## src/rtl/step_seq_pkg.sv

```systemverilog
// step_seq_pkg: default parameters, width helpers and channel slicing for step_seq_gen
package step_seq_pkg;
    localparam int DEF_PERIOD  = 32;
    localparam int DEF_FRAME   = 33;
    localparam int DEF_NCH     = 2;
    localparam int DEF_PULSE_W = 4;

    function automatic int cw_of(input int period);
        return (period > 2) ? $clog2(period) : 1;
    endfunction

    function automatic int iw_of(input int frame);
        return (frame > 2) ? $clog2(frame) : 1;
    endfunction

    // Low bit of channel k inside a packed NCH*IW index bus
    function automatic int ch_lo(input int k, input int iw);
        return k * iw;
    endfunction
endpackage

```

## src/rtl/step_seq_if.sv

```systemverilog
// step_seq_if: control/status bundle of step_seq_gen
//   master drives en, clr, oneshot, ev_on, ev_off; slave drives step, step_idx, frame_wrap, ev, done
interface step_seq_if #(
    parameter int NCH = 2,
    parameter int IW  = 6
);
    logic              en;
    logic              clr;
    logic              oneshot;
    logic [NCH*IW-1:0] ev_on;
    logic [NCH*IW-1:0] ev_off;
    logic              step;
    logic [IW-1:0]     step_idx;
    logic              frame_wrap;
    logic [NCH-1:0]    ev;
    logic              done;

    modport master (
        output en, clr, oneshot, ev_on, ev_off,
        input  step, step_idx, frame_wrap, ev, done
    );

    modport slave (
        input  en, clr, oneshot, ev_on, ev_off,
        output step, step_idx, frame_wrap, ev, done
    );
endinterface

```

## src/rtl/step_seq_evch.sv

```systemverilog
// step_seq_evch: one event channel, set/cleared when the new step index hits its on/off index
//   clk, rst (async high), clr (sync), upd (step edge), idx (new step index),
//   on_idx/off_idx (programmed indices), ev (event level)
module step_seq_evch #(
    parameter int IW = 6
) (
    input  logic          clk,
    input  logic          rst,
    input  logic          clr,
    input  logic          upd,
    input  logic [IW-1:0] idx,
    input  logic [IW-1:0] on_idx,
    input  logic [IW-1:0] off_idx,
    output logic          ev
);
    logic ev_q, ev_d;

    // off is tested first so on==off leaves the channel low
    always_comb begin
        ev_d = clr ? 1'b0 : !upd ? ev_q : (idx == off_idx) ? 1'b0 : (idx == on_idx) ? 1'b1 : ev_q;
    end

    always_ff @(posedge clk or posedge rst) begin
        if (rst) ev_q <= 1'b0;
        else     ev_q <= ev_d;
    end

    assign ev = ev_q;
endmodule

```

## src/rtl/step_seq_gen.sv

```systemverilog
// step_seq_gen: step pulse every PERIOD enabled clocks, wrapping step index and NCH event lines
//   CCLK, rst (async high), bus (step_seq_if.slave: en/clr/oneshot/ev_on/ev_off in,
//   step/step_idx/frame_wrap/ev/done out)
//   STEP_SEQ_STRETCH_EN: stretch step to PULSE_W cycles
module step_seq_gen
    import step_seq_pkg::*;
#(
    parameter int PERIOD  = DEF_PERIOD,
    parameter int FRAME   = DEF_FRAME,
    parameter int NCH     = DEF_NCH,
    parameter int PULSE_W = DEF_PULSE_W
) (
    input logic      CCLK,
    input logic      rst,
    step_seq_if.slave bus
);
    localparam int CW = cw_of(PERIOD);
    localparam int IW = iw_of(FRAME);

    if (PERIOD < 2 || FRAME < 2 || NCH < 1 || PULSE_W < 1 || PULSE_W >= PERIOD) begin : g_bad_cfg
        $error("step_seq_gen: illegal parameter set");
    end

    logic [CW-1:0]  cyc_q, cyc_d;
    logic [IW-1:0]  idx_q, idx_d;
    logic           step_q, step_d;
    logic           wrap_q, wrap_d;
    logic           done_q, done_d;
    logic [NCH-1:0] ev_w;
    logic           run, adv, last;

    assign run  = bus.en && !bus.clr && !done_q;
    assign adv  = run && (cyc_q == CW'(PERIOD - 1));
    assign last = idx_q == IW'(FRAME - 1);

    always_comb begin
        cyc_d  = bus.clr ? '0 : !run ? cyc_q : adv ? '0 : cyc_q + 1'b1;
        idx_d  = bus.clr ? '0 : !adv ? idx_q : last ? '0 : idx_q + 1'b1;
        wrap_d = adv && last;
        done_d = !bus.clr && (done_q || (adv && last && bus.oneshot));
    end

`ifdef STEP_SEQ_STRETCH_EN
    localparam int PW = (PULSE_W > 1) ? $clog2(PULSE_W) : 1;
    logic [PW-1:0] pw_q, pw_d;

    // pw counts remaining extra cycles; en low freezes both the count and the step level
    always_comb begin
        pw_d   = bus.clr ? '0 : adv ? PW'(PULSE_W - 1) : (step_q && bus.en && pw_q != '0) ? pw_q - 1'b1 : pw_q;
        step_d = bus.clr ? 1'b0 : adv ? 1'b1 : step_q && (!bus.en || pw_q != '0);
    end

    always_ff @(posedge CCLK or posedge rst) begin
        if (rst) pw_q <= '0;
        else     pw_q <= pw_d;
    end
`else
    assign step_d = adv;
`endif

    always_ff @(posedge CCLK or posedge rst) begin
        if (rst) begin
            cyc_q  <= '0;
            idx_q  <= '0;
            step_q <= 1'b0;
            wrap_q <= 1'b0;
            done_q <= 1'b0;
        end else begin
            cyc_q  <= cyc_d;
            idx_q  <= idx_d;
            step_q <= step_d;
            wrap_q <= wrap_d;
            done_q <= done_d;
        end
    end

    for (genvar k = 0; k < NCH; k++) begin : g_ch
        step_seq_evch #(.IW(IW)) u_ch (
            .clk    (CCLK),
            .rst    (rst),
            .clr    (bus.clr),
            .upd    (adv),
            .idx    (idx_d),
            .on_idx (bus.ev_on[ch_lo(k, IW) +: IW]),
            .off_idx(bus.ev_off[ch_lo(k, IW) +: IW]),
            .ev     (ev_w[k])
        );
    end

    assign bus.step       = step_q;
    assign bus.step_idx   = idx_q;
    assign bus.frame_wrap = wrap_q;
    assign bus.ev         = ev_w;
    assign bus.done       = done_q;
endmodule

```

## src/flat_wrapper.sv

```systemverilog
// flat-port wrapper written by rule: the top's interface ports become plain ports
module step_seq_gen_flat import step_seq_pkg::*;
#(
    parameter int PERIOD  = DEF_PERIOD,
    parameter int FRAME   = DEF_FRAME,
    parameter int NCH     = DEF_NCH,
    parameter int PULSE_W = DEF_PULSE_W
)
  (CCLK, rst, bus_en, bus_clr, bus_oneshot, bus_ev_on, bus_ev_off, bus_step, bus_step_idx, bus_frame_wrap, bus_ev, bus_done);
  step_seq_if #(.NCH(NCH), .IW((iw_of(FRAME)))) bus_i ();
  input logic CCLK;
  input logic rst;
  input wire logic [$bits(bus_i.en)-1:0] bus_en;
  input wire logic [$bits(bus_i.clr)-1:0] bus_clr;
  input wire logic [$bits(bus_i.oneshot)-1:0] bus_oneshot;
  input wire logic [$bits(bus_i.ev_on)-1:0] bus_ev_on;
  input wire logic [$bits(bus_i.ev_off)-1:0] bus_ev_off;
  output wire logic [$bits(bus_i.step)-1:0] bus_step;
  output wire logic [$bits(bus_i.step_idx)-1:0] bus_step_idx;
  output wire logic [$bits(bus_i.frame_wrap)-1:0] bus_frame_wrap;
  output wire logic [$bits(bus_i.ev)-1:0] bus_ev;
  output wire logic [$bits(bus_i.done)-1:0] bus_done;
  assign bus_i.en = bus_en;
  assign bus_i.clr = bus_clr;
  assign bus_i.oneshot = bus_oneshot;
  assign bus_i.ev_on = bus_ev_on;
  assign bus_i.ev_off = bus_ev_off;
  assign bus_step = bus_i.step;
  assign bus_step_idx = bus_i.step_idx;
  assign bus_frame_wrap = bus_i.frame_wrap;
  assign bus_ev = bus_i.ev;
  assign bus_done = bus_i.done;
  step_seq_gen #(.PERIOD(PERIOD), .FRAME(FRAME), .NCH(NCH), .PULSE_W(PULSE_W)) u_core (.CCLK(CCLK), .rst(rst), .bus(bus_i));
endmodule
```

## config.mk

```make
export PLATFORM = ihp-sg13g2
export DESIGN_NAME = step_seq_gen_flat
export DESIGN_NICKNAME = d
export VERILOG_FILES = /design/src/rtl/step_seq_pkg.sv /design/src/rtl/step_seq_if.sv /design/src/rtl/step_seq_evch.sv /design/src/rtl/step_seq_gen.sv /design/src/flat_wrapper.sv
export SDC_FILE = /design/constraint.sdc
export NUM_CORES = 1
export LEC_CHECK = 0
export ABC_AREA = 1
export BUFFER_PORTS_ARGS = -buffer_cell sg13g2_buf_2
export CORE_MARGIN = 25
export CORE_UTILIZATION = 35
export CTS_CLUSTER_DIAMETER = 50
export CTS_CLUSTER_SIZE = 6
export DETAILED_ROUTE_END_ITERATION = 10
export GPL_TIMING_DRIVEN = 0
export SLEW_MARGIN = 25
export SYNTH_ARGS = -nofsm -noshare
export SYNTH_HDL_FRONTEND = slang
export SYNTH_SLANG_ARGS = --single-unit
```

## constraint.sdc

```tcl
create_clock -name CCLK -period 1.9 [get_ports CCLK]
set_input_delay 0.475 -clock CCLK [delete_from_list [all_inputs] [get_ports CCLK]]
set_output_delay 0.475 -clock CCLK [all_outputs]
set_load 0.05 [all_outputs]
```

==> results of run 1 <==
worst max path at each step:
stage / startpoint / to / slack, ps / cells past startpoint
final: bus_clr / u_core.g_ch[0].u_ch.ev / 150 / 13
after detailed placement: bus_en / u_core.g_ch[1].u_ch.ev / -170 / 14
after global routing: bus_en / u_core.g_ch[1].u_ch.ev / -8 / 16
after floorplan: bus_en / u_core.g_ch[1].u_ch.ev / 270 / 13
after global placement: bus_en / u_core.g_ch[1].u_ch.ev / -200 / 14
after CTS: bus_en / u_core.g_ch[1].u_ch.ev / 30 / 14
power by group through the flow:
stage	Clock (W)	Sequential, W	Combinational, W
after global routing	0.000201	0.000460	0.0000718
final	0.000179	0.000461	0.0000639
after global placement	0	0.000466	0.0000608
after detailed placement	0	0.000466	0.0000635
after floorplan	0	0.000465	0.0000321
after CTS	0.000184	0.000461	0.0000636
layout by cell type, fill, tap and decap left out, types with 6 or more instances in the layout:
cell	Yosys	layout
a21oi_1	8	7
buf_1	3	7
buf_2	1	40
buf_4	1	8
dfrbpq_1	16	16
inv_1	28	28
nand2_1	42	41
nand3_1	22	22
nor2_1	26	24
nor2_2	4	6
nor2b_1	8	8
nor3_1	8	8
layer usage:
metal | GRT usage | routed length (um) | vias to the layer above
Metal5 | 0 | 0 | -
Metal4 | 0 | 55 | 0
Metal3 | 0.0742 | 2500 | 16
Metal2 | 0.0986 | 2520 | 516
Metal1 | - | - | 712
kinds of logic after synthesis:
group / count (synthesis) / synth area share
AO/OA/AOI/OAI: 12 / 0.0490
AND/OR/NAND/NOR: 123 / 0.462
flip-flops: 16 / 0.353
buffers and inverters: 35 / 0.0972
XOR/XNOR: 6 / 0.0392
repair_timing:
item,CTS,global route
gates resized for setup,0,4
setup buffers,0,3
setup endpoints to repair,0,2
flip-flops by register name, summed over array words and instances, names as in the netlist:
signal	cells
u_core.cyc_q	5
u_core.g_ch.u_ch.ev	2
u_core.bus.step_idx	6
u_core.bus.frame_wrap	1
u_core.bus.step	1
u_core.bus.done	1
area by class of cell:
cell class / count / area (um2) / area share
plain buffers: 5 / 45.4 / 0.0167
repair buffers: 45 / 412 / 0.151
flip-flops and latches: 16 / 784 / 0.288
clock buffers: 5 / 72.6 / 0.0267
inverters: 30 / 171 / 0.0627
multi-input cells: 141 / 1240 / 0.455
critical path, cell delays in order:
cell	delay [ps]
buf_2	70
buf_4	80
buf_1	150
nor2_2	120
nand4_1	210
nand3_1	90
buf_1	160
xor2_1	140
nand3_1	90
nor2_1	110
nand2_1	70
nand2_1	50
nor2_2	30
through the flow:
stage                     setup slack [ps]  instance area, um2  cells
after floorplan                        274                2220    192
after global placement                -198                2570    231
after detailed placement              -174                2600    234
after CTS                             27.1                2670    239
after global routing                 -8.20                2720    242
final                                  151                2720    242
==> flow_metrics.tcl, run 1 <==
set metrics [dict create \
    p_int_w 0.000586 \
    power_density_nw_per_um2 258 \
    finalMaxSlewViolations 0 \
    groute.usage.overall 0.0426 \
    fin_skew_ps 4.61 \
    p_comb_frac 0.091 \
    post-route-util 0.455 \
    ys.flop_type "dfrbpq_1" \
    yosysMostFrequentCell "nand2_1" \
    drtPass1Iterations 4 \
    cts_buffers 5 \
    placementRows 20 \
    end_kind "flop" \
    avgSynthCellArea_um2 11.6 \
    route.detailed.drc 0 \
    cts_hold_buf 0 \
    overflow 0 \
    place_congestion 0.518 \
    power.switching_w 0.000117 \
    p_leak_nw 214 \
    drv_cap 0 \
    yosysTopAreaCell "dfrbpq_1" \
    antenna_cells 0 \
    crit_path_start_kind "input port" \
    dieHeight_um 130 \
    drv_fanout 0 \
    grt_pass1_wl_mm 7.95 \
    yosysSeqAreaShare 0.353 \
    slew_headroom 0.904 \
    via_count 1244 \
    drt_iter0_drc 48 \
    die_x_um 130 \
    max_freq_mhz 572 \
    hold_depth 2 \
    grt_max_degree 9 \
    layout.nets 273 \
    io_buffers 39 \
    power_w 0.000703 \
    yosysWarnings 1 \
    grt_pass1_vias 1305 \
    detail-route-antenna-nets 0 \
    rrSetupSlack_ps 270 \
    period_share 0.921 \
    vias_per_cell 5.14 \
    cts_tree "done" \
    initial_core_util 0.371 \
    clock_sinks 16 \
    place_hpwl_mm 4.32 \
    ys_ff_latch 16 \
    hold_end "u_core.cyc_q[3]" \
    path_clk_slew_ps 40 \
    clkPwrFrac 0.254 \
    finalWirelength_mm 5.08 \
    worst_pin_slew_ps 241 \
    seqPwrFrac 0.655 \
    setup_violations 0 \
    status "finished, final reports clean" \
    r2r-end "u_core.g_ch[1].u_ch.ev" \
    period_minus_slack_ps 1750 \
    synth_common_cells "nand2_1, inv_1, nor2_1" \
    drive_above_1_share 0.256 \
    yosysUniqueCellTypes 22 \
    clk_latency_ps 190 \
    grt_antenna_before_repair 0 \
    htreeDepth 2 \
    hold_path_class "flop to flop" \
    dieArea_um2 16800 \
    criticalPathCategory "input port to flop" \
    syn_nets 221 \
    n_tap_cell 0 \
    synthCells 192 \
    required_ps 1980 \
    p_sw_frac 0.166 \
    cts_buffer_depth 2 \
    r2r-start "u_core.bus.done" \
    timing.hold.ws_ps 321 \
    holdCritStartpoint "u_core.cyc_q[3]" \
    cts_root_buffer "buf_4" \
    ios 40 \
    synth_top_cells_by_area "dfrbpq_1, nand2_1, nand3_1" \
    irDropWorstVdd_mv 2.02 \
    area_growth_pct 22.5 \
    wl_per_cell_um 21.0 \
    crit_arrival_ps 1830 \
    fillers 386 \
    syn-cell-area_um2 2220 \
    r2r_cells 16 \
    hold_viol_final 0 \
    tns_ps 0 \
    crit_fanout 8 \
    coreArea_um2 5990 \
    synth_top_cell_area_share 0.353 \
]
(Power assumes the default switching activity.)
==> run 2: changes to the inputs <==
- clock period: 1.9 -> 1.5 ns (I/O delays scaled with it)
==> run 2 against run 1 <==
Net effect: utilization is 5.5 points higher; global-route usage is 0.18 points higher; register-to-register slack worse by 240 ps; worst setup slack worse by 140 ps; sequential cell count stayed put; sequential power is 27% higher; final cell count is 11% higher; die area stayed put; critical endpoint is now u_core.g_ch[1].u_ch.ev; largest cell class unchanged; highest routed layer unchanged.
==> flow_metrics.tcl, run 2 (synthesis results as in run 1) <==
set metrics [dict create \
    grt_pass1_wl_mm 8.42 \
    fin_cells 268 \
    layout_common_cells "buf_2, nand2_1, inv_1, buf_1, nand3_1" \
    grt_pass1_vias 1360 \
    die_x_um 130 \
    clk_latency_ps 180 \
    period_share 0.994 \
    hold_viol_final 0 \
    n_tap_cell 0 \
    worst_pin_slew_ps 234 \
    place_congestion 0.515 \
    final_area_um2 3050 \
    period_minus_slack_ps 1490 \
    grt_antenna_before_repair 0 \
    drive_above_1_share 0.328 \
    p_leak_nw 194 \
    path_delay_family "simple AND/OR/NAND/NOR gates" \
    setup_violations 0 \
    wl_metal2_mm 2.85 \
    metal3WireLength_mm 2.60 \
    end_kind "flop" \
    placed_cells 234 \
    crit_arrival_ps 1560 \
    path_clk_slew_ps 40 \
    cts_root_buffer "buf_4" \
    crit_path_start_kind "input port" \
    via_count 1393 \
    max_freq_mhz 671 \
    detail-route-antenna-nets 0 \
    drtPass1Iterations 4 \
    vias_per_cell 5.20 \
    placementRows 20 \
    top_layer "Metal4" \
    rrSetupSlack_ps 30 \
    route.detailed.drc 0 \
    rsz0062_at_grt "yes" \
    cts_tree "done" \
    power_density_nw_per_um2 296 \
    drv_fanout 0 \
    timing.hold.ws_ps 299 \
    coreArea_um2 5990 \
    place_hpwl_mm 4.36 \
    antenna_cells 0 \
    pre_cts_ws_ps -511 \
    initial_core_util 0.371 \
    final_common_cell "buf_2" \
    ios 40 \
    setup_ws_ps 8.83 \
    area_growth_pct 37.3 \
    dieArea_um2 16800 \
    cts_buffer_depth 2 \
    metal4_length_um 166 \
    drv_cap 0 \
    overflow 0 \
    required_ps 1570 \
    hold_path_class "flop to flop" \
    groute.usage.overall 0.0444 \
    htreeDepth 2 \
    multi_input_area_um2 1300 \
    cts_buffers 5 \
    grt_max_degree 9 \
    crit_fanout 5 \
    io_buffers 39 \
    worstPathCellList "buf_2, nand2_2, nor2_2, nand3_1, nor3_2, nand3_1, buf_1, nand3_1, inv_1, nand2b_1, nand3_1, nor2_2, nor2_2, nor2_2" \
    cp_slowest_cell "nand3_1" \
    wl_per_cell_um 20.9 \
    clock_sinks 16 \
    place_area_um2 2600 \
    layout.nets 299 \
    drt_iter0_drc 94 \
    fin_skew_ps 4.57 \
    irDropWorstVdd_mv 3.65 \
    regArea_um2 793 \
    criticalPathCategory "input port to flop" \
    cts_hold_buf 0 \
    largest_reg_flops 6 \
    dieHeight_um 130 \
    finalMaxSlewViolations 0 \
    fillers 385 \
    path_buf_inv 3 \
    slowest_delay_ps 170 \
    finalWirelength_mm 5.61 \
    status "finished, final reports clean" \
    slew_headroom 0.907 \
]
[run 2: worst paths after layout]
check                                  startpoint                      to  cells past startpoint
min reg2reg                u_core.g_ch[0].u_ch.ev  u_core.g_ch[0].u_ch.ev                      2
max in group asynchronous                     rst         u_core.cyc_q[2]                      4
min in group asynchronous                     rst  u_core.g_ch[1].u_ch.ev                      2
max reg2reg                       u_core.bus.done  u_core.g_ch[1].u_ch.ev                     14
max                                        bus_en  u_core.g_ch[1].u_ch.ev                     14
min                        u_core.g_ch[0].u_ch.ev  u_core.g_ch[0].u_ch.ev                      2
[run 2: repair_timing]
item / CTS / global route
gates resized for setup: 9 / 25
pin swaps: 7 / 24
endpoints found under the setup margin: 2 / 3
setup buffers: 12 / 19
[run 2: area by class of cell]
cell class / instances / area share
Multi-Input combinational cell: 141 / 0.427
Sequential cell: 16 / 0.260
Timing Repair Buffer: 72 / 0.217
Inverter: 30 / 0.0560
Clock buffer: 5 / 0.0238
Buffer: 4 / 0.0155
[run 2: metal layers]
layer | global-route usage | up-vias
Metal1 | - | 767
Metal2 | 0.106 | 597
Metal3 | 0.0750 | 29
Metal4 | 0 | 0
Metal5 | 0 | -
[run 2: through the flow]
| stage | util | TNS (ps) | total power, W |
|---|---|---|---|
| after floorplan | - | -52.3 | 0.000630 |
| after global placement | 0.430 | -1190 | 0.000667 |
| after detailed placement | 0.434 | -1280 | 0.000670 |
| after CTS | 0.468 | 0 | 0.000892 |
| after global routing | 0.509 | -228 | 0.000937 |
| final | 0.509 | 0 | 0.000901 |
[run 2: power by group]
group | total (W) | internal (W) | switching (W)
Sequential | 0.000585 | 0.000583 | 0.00000226
Clock | 0.000219 | 0.000122 | 0.0000972
Combinational | 0.0000969 | 0.0000512 | 0.0000457
[run 2: worst min-delay path, stage by stage, from the launching register on]
cell	delay (ps)
dfrbpq_1	190
nor2_2	50
nor2_2	30
==> run 3: changes to the inputs <==
- CELL_PAD_IN_SITES_DETAIL_PLACEMENT: default -> 2
- CELL_PAD_IN_SITES_GLOBAL_PLACEMENT: default -> 2
- CORE_UTILIZATION: 35 -> 27
- PLACE_DENSITY_LB_ADDON: default -> 0.1
==> run 3 against run 2 <==
Net effect: clock skew is 1.2 ps lower; sequential power about the same; power is 3.1% higher; maximum frequency shrank 7.8%; the run now ends with setup timing unresolved; clock-buffer cell count unchanged; largest power group unchanged; wire length increased by 32%.
==> flow_metrics.tcl, run 3 (synthesis results as in run 1) <==
set metrics [dict create \
    place_area_um2 2600 \
    n_tap_cell 0 \
    clock_sinks 16 \
    placementRows 23 \
    criticalPathCategory "flop to flop" \
    groute.usage.overall 0.0511 \
    grt_pass1_vias 1620 \
    max_freq_mhz 618 \
    pre_cts_ws_ps -622 \
    area_growth_pct 47.6 \
    drive_above_1_share 0.342 \
    route.detailed.drc 0 \
    die_x_um 141 \
    wl_per_cell_um 26.2 \
    coreArea_um2 7850 \
    detail-route-antenna-nets 0 \
    power_density_nw_per_um2 283 \
    dieArea_um2 19800 \
    drv_cap 0 \
    drv_fanout 0 \
    power_w 0.000929 \
    hold_path_class "flop to flop" \
    p_leak_nw 292 \
    place_hpwl_mm 5.40 \
    required_ps 1570 \
    cts_tree "done" \
    ios 40 \
    finalWirelength_mm 7.43 \
    rsz0062_at_grt "yes" \
    dieHeight_um 141 \
    grt_max_degree 9 \
    drt_iter0_drc 76 \
    crit_arrival_ps 1690 \
    drtPass1Iterations 4 \
    via_count 1504 \
    worst_pin_slew_ps 246 \
    antenna_cells 0 \
    period_minus_slack_ps 1620 \
    layout_common_cells "buf_2, buf_1, nand2_1" \
    failed_checks "setup timing" \
    end_kind "flop" \
    cts_hold_buf 0 \
    layout.nets 315 \
    status "finished with violations" \
    crit_path_start_kind "flop" \
    largest_reg_flops 6 \
    vias_per_cell 5.30 \
    irDropWorstVdd_mv 3.71 \
    period_share 1.08 \
    place_congestion 0.500 \
    hold_viol_final 0 \
    clk_latency_ps 190 \
    r2r-start "u_core.cyc_q[1]" \
    cts_root_buffer "buf_4" \
    grt_antenna_before_repair 0 \
    htreeDepth 2 \
    setup_ws_ps -118 \
    cts_buffers 5 \
    grt_pass1_wl_mm 10.9 \
    holdCritStartpoint "u_core.g_ch[0].u_ch.ev" \
    crit_fanout 6 \
    initial_core_util 0.283 \
    overflow 0 \
    final_common_cell "buf_2" \
    fin_skew_ps 3.34 \
    slew_headroom 0.902 \
    fillers 578 \
    io_buffers 39 \
    cp-startpoint "u_core.cyc_q[1]" \
    cts_buffer_depth 2 \
    final_area_um2 3280 \
    setup_violations 3 \
    finalMaxSlewViolations 0 \
    path_clk_slew_ps 40 \
]
-- run 3: cell types whose count changed in the layout (fill, tap and decap cells not counted), sizes merged --
cell,previous run,this run
buf,81,97
-- run 3: metal layers --
layer	track usage	wire, um
Metal2	0.132	4110
Metal3	0.0790	3130
Metal4	0	175
Metal5	0	16
-- run 3: cell type report --
class | instances | area, um2 | area share
Multi-Input combinational cell | 141 | 1320 | 0.404
Timing Repair Buffer | 87 | 846 | 0.258
Sequential cell | 16 | 789 | 0.241
Inverter | 30 | 171 | 0.0520
Buffer | 5 | 76.2 | 0.0232
Clock buffer | 5 | 72.6 | 0.0221
-- run 3: what timing repair did --
| action | CTS | global route |
|---|---|---|
| setup buffers | 33 | 15 |
| setup endpoints to repair | 2 | 4 |
| pin swaps | 23 | 16 |
| gates resized for setup | 31 | 16 |
-- run 3: path summary, 6_finish.rpt --
| check | end | depth (start not counted) | slack, ps |
|---|---|---|---|
| max in group asynchronous | u_core.cyc_q[4] | 4 | 470 |
| min in group asynchronous | u_core.g_ch[1].u_ch.ev | 2 | 430 |
| worst max-delay path | u_core.g_ch[0].u_ch.ev | 14 | -120 |
| worst min-delay path | u_core.g_ch[0].u_ch.ev | 2 | 310 |
| worst max register to register | u_core.g_ch[0].u_ch.ev | 14 | -120 |
| worst min register to register | u_core.g_ch[0].u_ch.ev | 2 | 310 |
-- run 3: metrics by stage --
stage / instances / util / TNS (ps) / hold slack [ps]
after floorplan: 192 / - / -52.3 / 285
after global placement: 231 / 0.328 / -1630 / 300
after detailed placement: 234 / 0.331 / -1830 / 315
after CTS: 272 / 0.401 / -18.9 / 318
after global routing: 284 / 0.418 / -793 / 334
final: 284 / 0.418 / -268 / 312
-- run 3: critical path: stages, from the launching register on --
cell and delay, ps:
dfrbpq_2 200, nand2_2 70, buf_2 100, nor3_2 160, nand4_1 200, buf_2 130
nand2_2 30, nand3_1 80, buf_2 130, nand2_2 40, nand3_1 90, nor2b_2 90
nor2b_2 130, nor2_2 40, nor2_2 40
-- run 3: report_power, final --
part	internal, W	total [W]	switching [W]
logic	0.0000641	0.000118	0.0000542
registers	0.000582	0.000585	0.00000225
clock network	0.000122	0.000226	0.000104
total	0.000769	0.000929	0.000160
